[src/rtl/io_pkg.sv]
// io_pkg: shared constants for the memory-mapped UART transmitter.
//   - I/O register addresses (full 16-bit match inside the 2'b11 I/O window)
//   - STATUS register bit positions
//   - 2-bit TX state encoding
package io_pkg;

    localparam logic [15:0] IO_TXDATA  = 16'hC000;
    localparam logic [15:0] IO_STATUS  = 16'hC001;
    localparam logic [15:0] IO_BAUDDIV = 16'hC002;

    localparam int ST_EMPTY   = 0;
    localparam int ST_FULL    = 1;
    localparam int ST_OVF     = 2;
    localparam int ST_BUSY    = 3;
    localparam int ST_CNT_LSB = 4;

    localparam logic [1:0] S_IDLE  = 2'd0;
    localparam logic [1:0] S_START = 2'd1;
    localparam logic [1:0] S_DATA  = 2'd2;
    localparam logic [1:0] S_STOP  = 2'd3;

endpackage

[src/rtl/io_fifo.sv]
// io_fifo: byte-wide synchronous FIFO with first-word-fall-through output.
//   clk      system clock
//   rst      asynchronous active-low reset (pointers and count only)
//   push_i   write din_i (ignored when full unless a pop happens on the same edge)
//   pop_i    drop the head entry (ignored when empty)
//   din_i    byte to write
//   dout_o   current head entry
//   empty_o  no entries
//   full_o   FIFO_DEPTH entries
//   count_o  number of entries, 0..FIFO_DEPTH
module io_fifo #(
    parameter int FIFO_DEPTH = 4
) (
    input  logic                          clk,
    input  logic                          rst,
    input  logic                          push_i,
    input  logic                          pop_i,
    input  logic [7:0]                    din_i,
    output logic [7:0]                    dout_o,
    output logic                          empty_o,
    output logic                          full_o,
    output logic [$clog2(FIFO_DEPTH):0]   count_o
);

    localparam int AW = $clog2(FIFO_DEPTH);
    localparam int CW = AW + 1;

    logic [7:0]    mem_q [FIFO_DEPTH];
    logic [AW-1:0] wr_ptr_q, rd_ptr_q;
    logic [CW-1:0] count_q;
    logic          push_ok, pop_ok;

    assign empty_o = (count_q == '0);
    assign full_o  = (count_q == CW'(FIFO_DEPTH));
    assign count_o = count_q;
    assign dout_o  = mem_q[rd_ptr_q];

    // A pop on the same edge frees the slot, so a push into a full FIFO is still accepted.
    assign pop_ok  = pop_i && !empty_o;
    assign push_ok = push_i && (!full_o || pop_ok);

    always_ff @(posedge clk or negedge rst) begin
        if (!rst) begin
            wr_ptr_q <= '0;
            rd_ptr_q <= '0;
            count_q  <= '0;
        end else begin
            if (push_ok) wr_ptr_q <= wr_ptr_q + 1'b1;
            if (pop_ok)  rd_ptr_q <= rd_ptr_q + 1'b1;
            case ({push_ok, pop_ok})
                2'b10:   count_q <= count_q + CW'(1);
                2'b01:   count_q <= count_q - CW'(1);
                default: count_q <= count_q;
            endcase
        end
    end

    always_ff @(posedge clk) begin
        if (push_ok) mem_q[wr_ptr_q] <= din_i;
    end

endmodule

[src/rtl/io_uart_tx.sv]
// io_uart_tx: memory-mapped 8N1 UART transmitter in the I/O window adr[15:14] == 2'b11.
//   clk        system clock
//   rst        asynchronous active-low reset
//   memwrite   store strobe (one cycle per access)
//   memread    load strobe (one cycle per access)
//   adr        access address (C000 TXDATA, C001 STATUS, C002 BAUDDIV)
//   writedata  store data
//   iodata     registered load data, valid the cycle after memread
//   tx         serial line, idle high
//   irq        high while the FIFO has room and no overflow is pending
module io_uart_tx
    import io_pkg::*;
#(
    parameter int          FIFO_DEPTH  = 4,
    parameter logic [15:0] DEFAULT_DIV = 16'd434
) (
    input  logic        clk,
    input  logic        rst,
    input  logic        memwrite,
    input  logic        memread,
    input  logic [15:0] adr,
    input  logic [15:0] writedata,
    output logic [15:0] iodata,
    output logic        tx,
    output logic        irq
);

    localparam int CW = $clog2(FIFO_DEPTH) + 1;

    // A zero divisor would never end a bit; clamp it to the fastest legal rate.
    function automatic logic [15:0] div_sat(input logic [15:0] v);
        return (v == 16'd0) ? 16'd1 : v;
    endfunction

    logic          sel, wr_txdata, wr_div, rd_status;
    logic          fifo_pop, fifo_empty, fifo_full;
    logic [7:0]    fifo_dout;
    logic [CW-1:0] fifo_count;
    logic [15:0]   status;

    logic [1:0]  state_q, state_d;
    logic [15:0] cnt_q, cnt_d;
    logic [2:0]  bitidx_q, bitidx_d;
    logic [7:0]  shift_q, shift_d;
    logic [15:0] div_q, div_d;
    logic        ovf_q, ovf_d;
    logic [15:0] iodata_q, iodata_d;
    logic        tx_q, tx_d;

    assign sel       = (adr[15:14] == 2'b11);
    assign wr_txdata = memwrite && (adr == IO_TXDATA);
    assign wr_div    = memwrite && (adr == IO_BAUDDIV);
    assign rd_status = memread && (adr == IO_STATUS);

    io_fifo #(.FIFO_DEPTH(FIFO_DEPTH)) u_fifo (
        .clk     (clk),
        .rst     (rst),
        .push_i  (wr_txdata),
        .pop_i   (fifo_pop),
        .din_i   (writedata[7:0]),
        .dout_o  (fifo_dout),
        .empty_o (fifo_empty),
        .full_o  (fifo_full),
        .count_o (fifo_count)
    );

    always_comb begin
        status               = '0;
        status[ST_EMPTY]     = fifo_empty;
        status[ST_FULL]      = fifo_full;
        status[ST_OVF]       = ovf_q;
        status[ST_BUSY]      = (state_q != S_IDLE);
        status[ST_CNT_LSB +: 4] = 4'(fifo_count);
    end

    // Bit timer: cnt_q counts div-1 .. 0 within each bit; the divisor is only
    // re-read at a bit boundary so a BAUDDIV write never stretches the current bit.
    always_comb begin
        state_d  = state_q;
        cnt_d    = cnt_q;
        bitidx_d = bitidx_q;
        shift_d  = shift_q;
        fifo_pop = 1'b0;
        case (state_q)
            S_IDLE: begin
                if (!fifo_empty) begin
                    fifo_pop = 1'b1;
                    shift_d  = fifo_dout;
                    cnt_d    = div_q - 16'd1;
                    state_d  = S_START;
                end
            end
            S_START: begin
                if (cnt_q == 16'd0) begin
                    cnt_d    = div_q - 16'd1;
                    bitidx_d = 3'd0;
                    state_d  = S_DATA;
                end else begin
                    cnt_d = cnt_q - 16'd1;
                end
            end
            S_DATA: begin
                if (cnt_q == 16'd0) begin
                    cnt_d = div_q - 16'd1;
                    if (bitidx_q == 3'd7) state_d = S_STOP;
                    else                  bitidx_d = bitidx_q + 3'd1;
                end else begin
                    cnt_d = cnt_q - 16'd1;
                end
            end
            default: begin // S_STOP
                if (cnt_q == 16'd0) begin
                    // Back-to-back frames: the next start bit follows the stop bit directly.
                    if (!fifo_empty) begin
                        fifo_pop = 1'b1;
                        shift_d  = fifo_dout;
                        cnt_d    = div_q - 16'd1;
                        state_d  = S_START;
                    end else begin
                        state_d = S_IDLE;
                    end
                end else begin
                    cnt_d = cnt_q - 16'd1;
                end
            end
        endcase
    end

    // tx is registered from the next state so the line is glitch-free.
    always_comb begin
        case (state_d)
            S_START: tx_d = 1'b0;
            S_DATA:  tx_d = shift_d[bitidx_d];
            default: tx_d = 1'b1;
        endcase
    end

    always_comb begin
        div_d = wr_div ? div_sat(writedata) : div_q;
        // Setting wins over a same-edge STATUS read so a fresh overflow is not lost.
        if (wr_txdata && fifo_full && !fifo_pop) ovf_d = 1'b1;
        else if (rd_status)                      ovf_d = 1'b0;
        else                                     ovf_d = ovf_q;
        iodata_d = iodata_q;
        if (memread && sel) begin
            case (adr)
                IO_STATUS:  iodata_d = status;
                IO_BAUDDIV: iodata_d = div_q;
                default:    iodata_d = 16'd0;
            endcase
        end
    end

    always_ff @(posedge clk or negedge rst) begin
        if (!rst) begin
            state_q  <= S_IDLE;
            cnt_q    <= '0;
            bitidx_q <= '0;
            div_q    <= DEFAULT_DIV;
            ovf_q    <= 1'b0;
            iodata_q <= '0;
            tx_q     <= 1'b1;
        end else begin
            state_q  <= state_d;
            cnt_q    <= cnt_d;
            bitidx_q <= bitidx_d;
            div_q    <= div_d;
            ovf_q    <= ovf_d;
            iodata_q <= iodata_d;
            tx_q     <= tx_d;
        end
    end

    always_ff @(posedge clk) begin
        shift_q <= shift_d;
    end

    assign iodata = iodata_q;
    assign tx     = tx_q;
    assign irq    = !fifo_full && !ovf_q;

endmodule

[config.mk]
export PLATFORM = ihp-sg13g2
export DESIGN_NAME = io_uart_tx
export DESIGN_NICKNAME = d
export VERILOG_FILES = /design/src/rtl/io_pkg.sv /design/src/rtl/io_fifo.sv /design/src/rtl/io_uart_tx.sv
export SDC_FILE = /design/constraint.sdc
export NUM_CORES = 1
export LEC_CHECK = 0
export BUFFER_PORTS_ARGS = -buffer_cell sg13g2_buf_2
export CAP_MARGIN = 20
export CORE_ASPECT_RATIO = 2
export CORE_MARGIN = 20
export CORE_UTILIZATION = 59
export CTS_CLUSTER_SIZE = 6
export DETAILED_ROUTE_END_ITERATION = 6
export GPL_TIMING_DRIVEN = 1
export PLACE_DENSITY = 0.92
export SYNTH_ARGS = -nofsm -noshare
export SYNTH_HDL_FRONTEND = slang
export SYNTH_HIERARCHICAL = 1
export SYNTH_SLANG_ARGS = --single-unit
export TNS_END_PERCENT = 100
[constraint.sdc]
create_clock -name clk -period 2.5 [get_ports clk]
set_clock_uncertainty 0.2 [all_clocks]
set_input_delay 0.125 -clock clk [delete_from_list [all_inputs] [get_ports clk]]
set_output_delay 0.125 -clock clk [all_outputs]
set_load 0.005 [all_outputs]
==> flow_metrics.py, run 1 <==
metrics = {
    "status": {
        "status": "complete, but fails checks",
        "violations": "fanout limit",
    },
    "sta": {
        "finalHoldViolCount": 0,
        "rsz0062_at_grt": "no",
        "timing.final.crit_share_pct": 91.0,
        "maxSlewViolCount": 0,
        "slew_headroom_pct": 76.8,
        "fin_setup_tns_ns": 0,
        "setup_violations": 0,
        "fmax_ghz": 0.440,
        "worst_slew_pin_slew_ns": 0.581,
        "drv_fanout": 1,
        "final.min_clock_period_ns": 2.27,
        "hold_slack_ns": 0.0463,
    },
    "place": {
        "gp_congestion": 0.495,
        "io_buffers": 53,
        "place_area_sq_um": 10700,
        "hpwl_um": 16500,
    },
    "pwr": {
        "power_density_nw_per_um2": 361,
        "power.leakage_nw": 399,
        "irDropWorstVdd_uv": 2950,
    },
    "yosys": {
        "seq_area_frac_synth_pct": 49.9,
        "ys_ff_latch": 102,
        "synth_cells": 536,
        "synthTopCellsByArea": "dfrbpq_1, mux2_1, o21ai_1, nand2_1, mux4_1",
        "syn_avg_cell_area_sq_um": 18.7,
        "synth.top_cell.area_share_pct": 49.9,
        "yosys_warnings": 4,
        "netlist_area_sq_um": 10000,
        "ys_types": 38,
        "synth_area_leader_cell": "dfrbpq_1",
    },
    "global_route": {
        "top_usage_layer": "Metal2",
        "grt.total_usage_pct": 12.2,
        "metal2_usage_pct": 37.4,
        "grt_pass1_wl_um": 38600,
        "overflow": 0,
        "gr-usage-metal3_pct": 11.9,
        "gr-usage-metal4_pct": 3.04,
        "antenna_found_initial": 0,
        "grt_max_degree": 17,
        "grt_pass1_vias": 4871,
    },
    "clock_network": {
        "clk_latency_ns": 0.30,
        "cts-root-buf": "buf_8",
        "clockBufferDepth": 2,
        "cts_max_level": 4,
        "cts_setup_buffers": 0,
        "clock_sinks": 102,
        "clkSlewWorstSetupHoldPaths_ns": 0.03,
        "cts_tree": "built",
        "numCtsBuffers": 17,
    },
    "drt": {
        "avgViaCountPerCell": 7.97,
        "first_pass_iters": 4,
        "drt-wirelength-per-cell_um": 37.8,
        "drtIter0Drc": 630,
        "drcViolationCount": 0,
        "ant_nets": 0,
        "drt_wl_total_um": 26000,
        "via_count": 5485,
    },
    "die": {
        "taps": 0,
        "ios": 54,
        "die_area_sq_um": 29600,
        "die_h_um": 224,
        "die_w_um": 132,
        "core_sq_um": 16600,
        "rows": 48,
        "initial_utilization_pct": 60.1,
    },
    "finish": {
        "syn2layout_area_growth_pct": 19.0,
        "diodes": 0,
        "nets": 716,
        "layout-drive-gt1-share_pct": 11.8,
        "n_fill_cell": 613,
        "final_area_sq_um": 11900,
    },
    "worst_setup_path": {
        "cp-end-kind": "flop",
        "path_depth": 8,
        "crit_top_cell": "nor2b_2",
        "crit_path_start_kind": "flop",
        "critPathBufInv": 0,
        "cp.arrival_ns": 2.25,
        "crit_chain": "nor4_1 -> and3_1 -> a21oi_1 -> nor2_1 -> nor2b_2 -> a21oi_2 -> nor2b_2 -> mux2_1",
        "worst_r2r_startpoint": "cnt_q[8]$_DFF_PN0_",
        "r2r-end": "u_fifo/mem_q[1][2]$_DFFE_PP_",
        "crit_type": "flop to flop",
        "reg2reg_depth": 8,
        "critical-path-slowest-cell": "nor2b_2",
        "crit_fanout": 8,
        "cp_top_family": "simple AND/OR/NAND/NOR gates",
        "r2r_slack_ns": 0.23,
        "cpPeakStageDelay_ns": 0.32,
        "critPathRequiredTime_ns": 2.48,
    },
    "hold_path": {
        "hp-class": "input port to asynchronous set/reset pin",
    },
    "job": {
        "timing.max_cap.violations": 0,
    },
}
-- what timing repair did --
item / 4_1_cts / 5_1_grt
gates resized for setup: 0 / 0
hold buffers: 26 / 0
endpoints found under the hold margin: 57 / 0
-- logic make-up (layout without fill, tap and decap cells) --
| group | after synthesis | after routing | share of synthesized area [%] |
|---|---|---|---|
| simple gates | 192 | 192 | 17.3 |
| buf+inv | 50 | 164 | 4.75 |
| compound gates | 98 | 98 | 9.71 |
| xor+xnor | 26 | 26 | 3.77 |
| mux | 66 | 66 | 14.4 |
| flops | 102 | 102 | 49.9 |
| other cells | 2 | 40 | 0.145 |
-- worst max path at each step --
stage                             from                            to  slack (ns)
floorplan           cnt_q[0]$_DFF_PN0_  u_fifo/mem_q[1][0]$_DFFE_PP_        0.40
global placement                adr[7]  u_fifo/mem_q[1][3]$_DFFE_PP_        0.46
detailed placement              adr[8]  u_fifo/mem_q[1][6]$_DFFE_PP_        0.37
CTS                 cnt_q[8]$_DFF_PN0_  u_fifo/mem_q[1][2]$_DFFE_PP_        0.35
global route                    adr[8]         iodata[1]$_DFFE_PN0P_        0.14
finish              cnt_q[8]$_DFF_PN0_  u_fifo/mem_q[1][2]$_DFFE_PP_        0.23
-- metal layers --
metal	vias up	wire length [um]
Metal5	-	30
Metal4	10	4530
Metal3	586	7650
Metal2	2625	13800
Metal1	2264	-
-- cell usage after synthesis (all sizes together) --
cell type / instances
or4: 5
nor4: 15
xnor2: 20
o21ai: 62
mux2: 54
inv: 18
nand3b: 5
buf: 32
nor2b: 15
tiehi: 2
a22oi: 17
and2: 6
nand2: 67
nand4: 6
mux4: 12
and4: 2
nand2b: 13
nor3: 15
dfrbpq: 102
and3: 4
a221oi: 8
a21oi: 10
xor2: 6
nand3: 10
nor2: 27
or2: 2
a21o: 1
-- per-stage QoR --
stage | utilization, % | total power, mW | cells | setup slack [ns]
2_1_floorplan | - | 2.66 | 574 | 0.402
3_3_place_gp | 64.2 | 2.75 | 635 | 0.460
3_5_place_dp | 64.2 | 2.77 | 635 | 0.374
4_1_cts | 71.6 | 4.25 | 688 | 0.348
5_1_grt | 71.6 | 4.38 | 688 | 0.137
6_report | 71.6 | 4.29 | 688 | 0.226
-- state kept, by name, indices dropped and copies added (netlist names) --
signal / cells
u_fifo/rd_ptr_q: 2
state_q: 2
u_fifo/wr_ptr_q: 2
iodata: 16
shift_q: 8
div_q: 16
cnt_q: 16
tx: 1
u_fifo/count_o: 3
bitidx_q: 3
ovf_q: 1
u_fifo/mem_q: 32
-- placed cells by master, fill, tap and decap left out, types with 20 or more instances in the layout --
cell type and count:
buf_1 40, buf_2 53, dfrbpq_1 102, dlygate4sd3_1 26, inv_1 27, mux2_1 54
nand2_1 66, nor2_1 24, o21ai_1 62, tiehi 40, xnor2_1 20
-- where the power goes --
part	total (mW)	switching [mW]	internal, mW
combinational	0.449	0.250	0.199
sequential	2.35	0.0530	2.30
clock	1.49	0.522	0.971
-- cell type report --
| type | count | area, sq um | share of cell area (%) |
|---|---|---|---|
| clock inverter | 10 | 54.4 | 0.457 |
| tie | 40 | 290 | 2.44 |
| sequential | 102 | 5000 | 42.0 |
| clock buffer | 17 | 749 | 6.29 |
| timing repair buffer | 119 | 1200 | 10.0 |
| inverter | 18 | 99.8 | 0.838 |
| multi-input combinational | 382 | 4520 | 38.0 |
(Power assumes the default switching activity.)
==> inputs of run 2 (changes only) <==
CORE_ASPECT_RATIO = 0.75   (was 2)
==> run 2 against run 1 <==
  * The run still ends with fanout limit unresolved
  * Clock power about the same
  * Largest power group unchanged
  * Setup slack better by 0.0065 ns
  * Cell area down 0.26%
  * Non-clock buffer count down 3
  * Flip-flop and latch count unchanged
  * Final cell count down 0.44%
  * Utilization up 0.76 points
  * Combinational power down 2%
  * Die area down 1.8%
  * Via count down 8.3%
  * Worst hold slack better by 0.014 ns
  * First-iteration DRC count down 28%
==> flow_metrics.py, run 2 (synthesis gave the netlist of run 1 again) <==
metrics = {
    "status": {
        "status": "complete, but fails checks",
        "violations": "fanout limit",
    },
    "finish": {
        "nets": 713,
        "final_area_sq_um": 11900,
        "layout-drive-gt1-share_pct": 11.8,
        "final_common_cell": "dfrbpq_1",
        "multiInputGateArea_sq_um": 4520,
        "n_fill_cell": 601,
        "largest-register": "u_fifo/mem_q",
        "final_cell_mix": "dfrbpq_1, nand2_1, o21ai_1",
        "seqCellArea_sq_um": 5000,
        "syn2layout_area_growth_pct": 18.7,
        "largest_reg_flops": 32,
        "diodes": 0,
        "final_cells": 685,
    },
    "sta": {
        "slew_headroom_pct": 79.6,
        "worst_slew_pin_slew_ns": 0.511,
        "setup_ws_ns": 0.232,
        "drv_fanout": 1,
        "fin_setup_tns_ns": 0,
        "maxSlewViolCount": 0,
        "final.min_clock_period_ns": 2.27,
        "finalHoldViolCount": 0,
        "setup_violations": 0,
        "timing.final.crit_share_pct": 90.7,
        "fmax_ghz": 0.441,
        "rsz0062_at_grt": "no",
    },
    "pwr": {
        "power.leakage_nw": 387,
        "power_density_nw_per_um2": 359,
        "irDropWorstVdd_uv": 15000,
    },
    "die": {
        "core_sq_um": 16400,
        "die_w_um": 190,
        "taps": 0,
        "ios": 54,
        "die_area_sq_um": 29100,
        "die_h_um": 153,
        "rows": 29,
        "initial_utilization_pct": 60.9,
    },
    "worst_setup_path": {
        "crit_chain": "dlygate4sd3_1 -> buf_2 -> and2_1 -> nand4_1 -> nor4_1 -> nand2_1 -> a21oi_2 -> nor2b_2 -> mux2_1",
        "cpPeakStageDelay_ns": 0.47,
        "crit_path_start_kind": "input port",
        "cp.arrival_ns": 2.24,
        "worst_r2r_startpoint": "cnt_q[1]$_DFF_PN0_",
        "cp-startpoint": "adr[14]",
        "crit_type": "input port to flop",
        "critical-path-slowest-cell": "nor4_1",
        "critPathRequiredTime_ns": 2.47,
        "cp-end-kind": "flop",
        "cp_top_family": "simple AND/OR/NAND/NOR gates",
        "crit_fanout": 8,
        "critPathBufInv": 2,
    },
    "place": {
        "place_area_sq_um": 10700,
        "pre_cts_slack_ns": 0.368,
        "hpwl_um": 14800,
        "placed_cells": 633,
        "gp_congestion": 0.581,
        "io_buffers": 53,
    },
    "clock_network": {
        "clkSlewWorstSetupHoldPaths_ns": 0.03,
        "clock_sinks": 102,
        "cts_max_level": 4,
        "cts_setup_buffers": 0,
        "cts-root-buf": "buf_8",
        "numCtsBuffers": 17,
        "clk_latency_ns": 0.30,
        "clockBufferDepth": 2,
        "cts_tree": "built",
    },
    "global_route": {
        "top_usage_layer": "Metal2",
        "metal2_usage_pct": 27.4,
        "grt_pass1_wl_um": 35600,
        "grt.total_usage_pct": 10.7,
        "antenna_found_initial": 0,
        "grt_max_degree": 17,
        "gr-usage-metal3_pct": 16.1,
        "grt_pass1_vias": 4861,
        "gr-usage-metal4_pct": 0.812,
        "overflow": 0,
    },
    "drt": {
        "drt-wirelength-per-cell_um": 34.0,
        "first_pass_iters": 4,
        "via_count": 5028,
        "drt_wl_total_um": 23300,
        "drcViolationCount": 0,
        "avgViaCountPerCell": 7.34,
        "ant_nets": 0,
        "drtIter0Drc": 451,
    },
    "hold_path": {
        "min-delay-start": "adr[10]",
        "hp-class": "input port to flop",
    },
    "job": {
        "timing.max_cap.violations": 0,
    },
}
-- run 2: cell count changes in the layout (fill, tap and decap cells not counted) --
cell,change
dlygate4sd3_1,-1
buf_1,-2
-- run 2: final cells by class --
type / instances / share of cell area, %
Sequential cell: 102 / 42.1
Multi-Input combinational cell: 382 / 38.1
Timing Repair Buffer: 116 / 9.81
Clock buffer: 17 / 6.31
Tie cell: 40 / 2.44
Inverter: 18 / 0.840
Clock inverter: 10 / 0.458
-- run 2: path summary, 6_finish.rpt --
kind / end / cells past startpoint / slack, ns
max in group asynchronous: cnt_q[6]$_DFF_PN0_ / 5 / 1.09
worst max register to register: cnt_q[10]$_DFF_PN0_ / 8 / 0.28
worst min-delay path: iodata[7]$_DFFE_PN0P_ / 6 / 0.06
min in group asynchronous: u_fifo/wr_ptr_q[0]$_DFFE_PN0P_ / 2 / 0.22
worst min register to register: iodata[5]$_DFFE_PN0P_ / 2 / 0.10
worst max-delay path: u_fifo/mem_q[1][3]$_DFFE_PP_ / 9 / 0.23
-- run 2: routing by layer --
layer   routed length (um)  vias up
Metal1                   -     2247
Metal2               11200     2419
Metal3               10100      358
Metal4                1970        4
Metal5                  32        -
-- run 2: power by group --
group	internal [mW]	switching (mW)
Clock	0.970	0.509
Sequential	2.30	0.0486
Combinational	0.200	0.241
-- run 2: what timing repair did --
action | CTS | global route
gates resized for setup | 0 | 0
hold buffers | 25 | 0
hold endpoints to repair | 56 | 0
-- run 2: stage by stage --
step | hold WS, ns | power [mW] | utilization, %
global placement | 0.0729 | 2.74 | 64.9
floorplan | 0.00637 | 2.66 | -
finish | 0.0601 | 4.27 | 72.3
detailed placement | 0.0765 | 2.77 | 64.9
CTS | 0.00628 | 4.24 | 72.3
global route | 0.0555 | 4.38 | 72.3
-- run 2: worst reg2reg max path, stage delays in order (launching register included) --
cell and delay [ns]:
dfrbpq_1 0.22, nor4_2 0.27, nand3_1 0.38, buf_1 0.19
o21ai_1 0.29, nand2_1 0.27, o21ai_1 0.08, nor2b_1 0.12
a221oi_1 0.05
==> inputs of run 3 (changes only) <==
MAX_ROUTING_LAYER = Metal4   (was not set)
==> run 3 against run 2 <==
  * The flow still finishes with violations (fanout limit)
  * Cell area is the same
  * Total power shrank 0.14%
  * Wire length is essentially flat
  * Die area is the same
  * Sequential share of layout area is the same
  * First-iteration DRC count grew 10%
  * Non-clock buffer count is the same
  * Worst hold slack lost 0.0016 ns
  * Sequential power is essentially flat
  * Register-to-register slack is essentially flat
==> flow_metrics.py, run 3 (synthesis gave the netlist of run 1 again) <==
metrics = {
    "status": {
        "status": "complete, but fails checks",
        "violations": "fanout limit",
    },
    "finish": {
        "largest-register": "u_fifo/mem_q",
        "final_cell_mix": "dfrbpq_1, nand2_1, o21ai_1",
        "seqCellArea_sq_um": 5000,
        "syn2layout_area_growth_pct": 18.7,
        "nets": 713,
        "n_fill_cell": 601,
        "multiInputGateArea_sq_um": 4520,
        "largest_reg_flops": 32,
        "diodes": 0,
        "final_cells": 685,
        "final_common_cell": "dfrbpq_1",
        "layout-drive-gt1-share_pct": 11.8,
    },
    "global_route": {
        "metal2_usage_pct": 27.3,
        "grt_pass1_vias": 4900,
        "overflow": 0,
        "grt_pass1_wl_um": 35700,
        "top_usage_layer": "Metal2",
        "grt_max_degree": 17,
        "gr-usage-metal3_pct": 16.1,
        "gr-usage-metal4_pct": 0.889,
        "antenna_found_initial": 0,
        "grt.total_usage_pct": 14.9,
    },
    "drt": {
        "via_count": 4980,
        "drt-wirelength-per-cell_um": 34.0,
        "drcViolationCount": 0,
        "first_pass_iters": 4,
        "drt_wl_total_um": 23300,
        "avgViaCountPerCell": 7.27,
        "ant_nets": 0,
        "drtIter0Drc": 498,
    },
    "worst_setup_path": {
        "crit_path_start_kind": "input port",
        "reg2reg_depth": 7,
        "critPathBufInv": 2,
        "cp_top_family": "simple AND/OR/NAND/NOR gates",
        "worst_r2r_startpoint": "div_q[0]$_DFFE_PN0P_",
        "crit_chain": "dlygate4sd3_1 -> buf_2 -> and2_1 -> nand4_1 -> nor4_1 -> nand2_1 -> a21oi_2 -> nor2b_2 -> mux2_1",
        "cp-startpoint": "adr[14]",
        "cp-end-kind": "flop",
        "critical-path-slowest-cell": "nor4_1",
        "cpPeakStageDelay_ns": 0.49,
        "crit_type": "input port to flop",
        "critPathRequiredTime_ns": 2.47,
        "crit_fanout": 8,
        "cp.arrival_ns": 2.28,
        "path_depth": 9,
    },
    "sta": {
        "timing.final.crit_share_pct": 92.3,
        "hold_slack_ns": 0.0585,
        "setup_violations": 0,
        "fmax_ghz": 0.433,
        "rsz0062_at_grt": "no",
        "finalHoldViolCount": 0,
        "drv_fanout": 1,
        "maxSlewViolCount": 0,
        "slew_headroom_pct": 78.6,
        "final.min_clock_period_ns": 2.31,
        "worst_slew_pin_slew_ns": 0.536,
        "fin_setup_tns_ns": 0,
    },
    "die": {
        "die_w_um": 190,
        "initial_utilization_pct": 60.9,
        "die_h_um": 153,
        "rows": 29,
        "taps": 0,
        "core_sq_um": 16400,
        "die_area_sq_um": 29100,
        "ios": 54,
    },
    "pwr": {
        "p_int_mw": 3.47,
        "combPwrFrac_pct": 10.3,
        "swShare_pct": 18.6,
        "clkPwrFrac_pct": 34.6,
        "p_sw_mw": 0.793,
        "irDropWorstVdd_uv": 15000,
        "power_frac_seq_pct": 55.1,
        "power_density_nw_per_um2": 359,
        "power.leakage_nw": 387,
    },
    "job": {
        "timing.max_cap.violations": 0,
    },
    "clock_network": {
        "cts-root-buf": "buf_8",
        "cts_setup_buffers": 0,
        "clk_latency_ns": 0.30,
        "clockBufferDepth": 2,
        "cts_tree": "built",
        "clock_sinks": 102,
        "cts_max_level": 4,
        "ctsResizeCount": 0,
        "clkSlewWorstSetupHoldPaths_ns": 0.03,
        "numCtsBuffers": 17,
    },
    "hold_path": {
        "hold_path_depth": 6,
        "min-delay-start": "adr[10]",
        "hp-class": "input port to flop",
    },
    "place": {
        "hpwl_um": 14800,
        "placed_cells": 633,
        "gp_congestion": 0.730,
        "io_buffers": 53,
    },
}
[run 3: cell counts in the layout (fill, tap and decap cells not counted)]
No cell type changed its count.
[run 3: power groups by stage]
| stage | registers, mW | logic [mW] | clock network (mW) |
|---|---|---|---|
| after floorplan | 2.35 | 0.320 | 0 |
| after global placement | 2.36 | 0.376 | 0 |
| after detailed placement | 2.37 | 0.399 | 0 |
| after CTS | 2.35 | 0.426 | 1.47 |
| after global routing | 2.35 | 0.481 | 1.55 |
| final | 2.35 | 0.440 | 1.48 |
[run 3: metrics by stage]
stage / setup slack, ns / total power [mW] / area [sq um] / utilization (%)
floorplan: 0.402 / 2.66 / 10300 / -
global placement: 0.489 / 2.74 / 10700 / 64.9
detailed placement: 0.368 / 2.77 / 10700 / 64.9
CTS: 0.339 / 4.24 / 11900 / 72.3
global route: 0.125 / 4.38 / 11900 / 72.3
finish: 0.191 / 4.26 / 11900 / 72.3
[run 3: worst paths after layout]
kind | endpoint | slack [ns]
worst max register to register | cnt_q[12]$_DFF_PN0_ | 0.29
worst max-delay path | u_fifo/mem_q[1][3]$_DFFE_PP_ | 0.19
worst min-delay path | iodata[7]$_DFFE_PN0P_ | 0.06
min in group asynchronous | u_fifo/wr_ptr_q[0]$_DFFE_PN0P_ | 0.23
max in group asynchronous | cnt_q[6]$_DFF_PN0_ | 1.06
worst min register to register | iodata[5]$_DFFE_PN0P_ | 0.09
[run 3: per-layer routing]
metal	vias to the layer above	routed length (um)
Metal5	-	0
Metal4	0	1760
Metal3	327	10000
Metal2	2401	11500
Metal1	2252	-
[run 3: final cells by class]
type                            instances  share of cell area, %
Sequential cell                       102                   42.1
Multi-Input combinational cell        382                   38.1
Timing Repair Buffer                  116                   9.81
Clock buffer                           17                   6.31
Tie cell                               40                   2.44
Inverter                               18                  0.840
Clock inverter                         10                  0.458
[run 3: worst min-delay path, delay by kind of cell]
| kind | cells | cell delay, ns |
|---|---|---|
| AOI/OAI and AO/OA | 1 | 0.09 |
| buffers and inverters | 2 | 0.09 |
| and+or+nand+nor | 3 | 0.20 |
[run 3: timing repair]
item	4_1_cts	5_1_grt
setup endpoints to repair	0	0
hold endpoints to repair	56	0
hold buffers	25	0
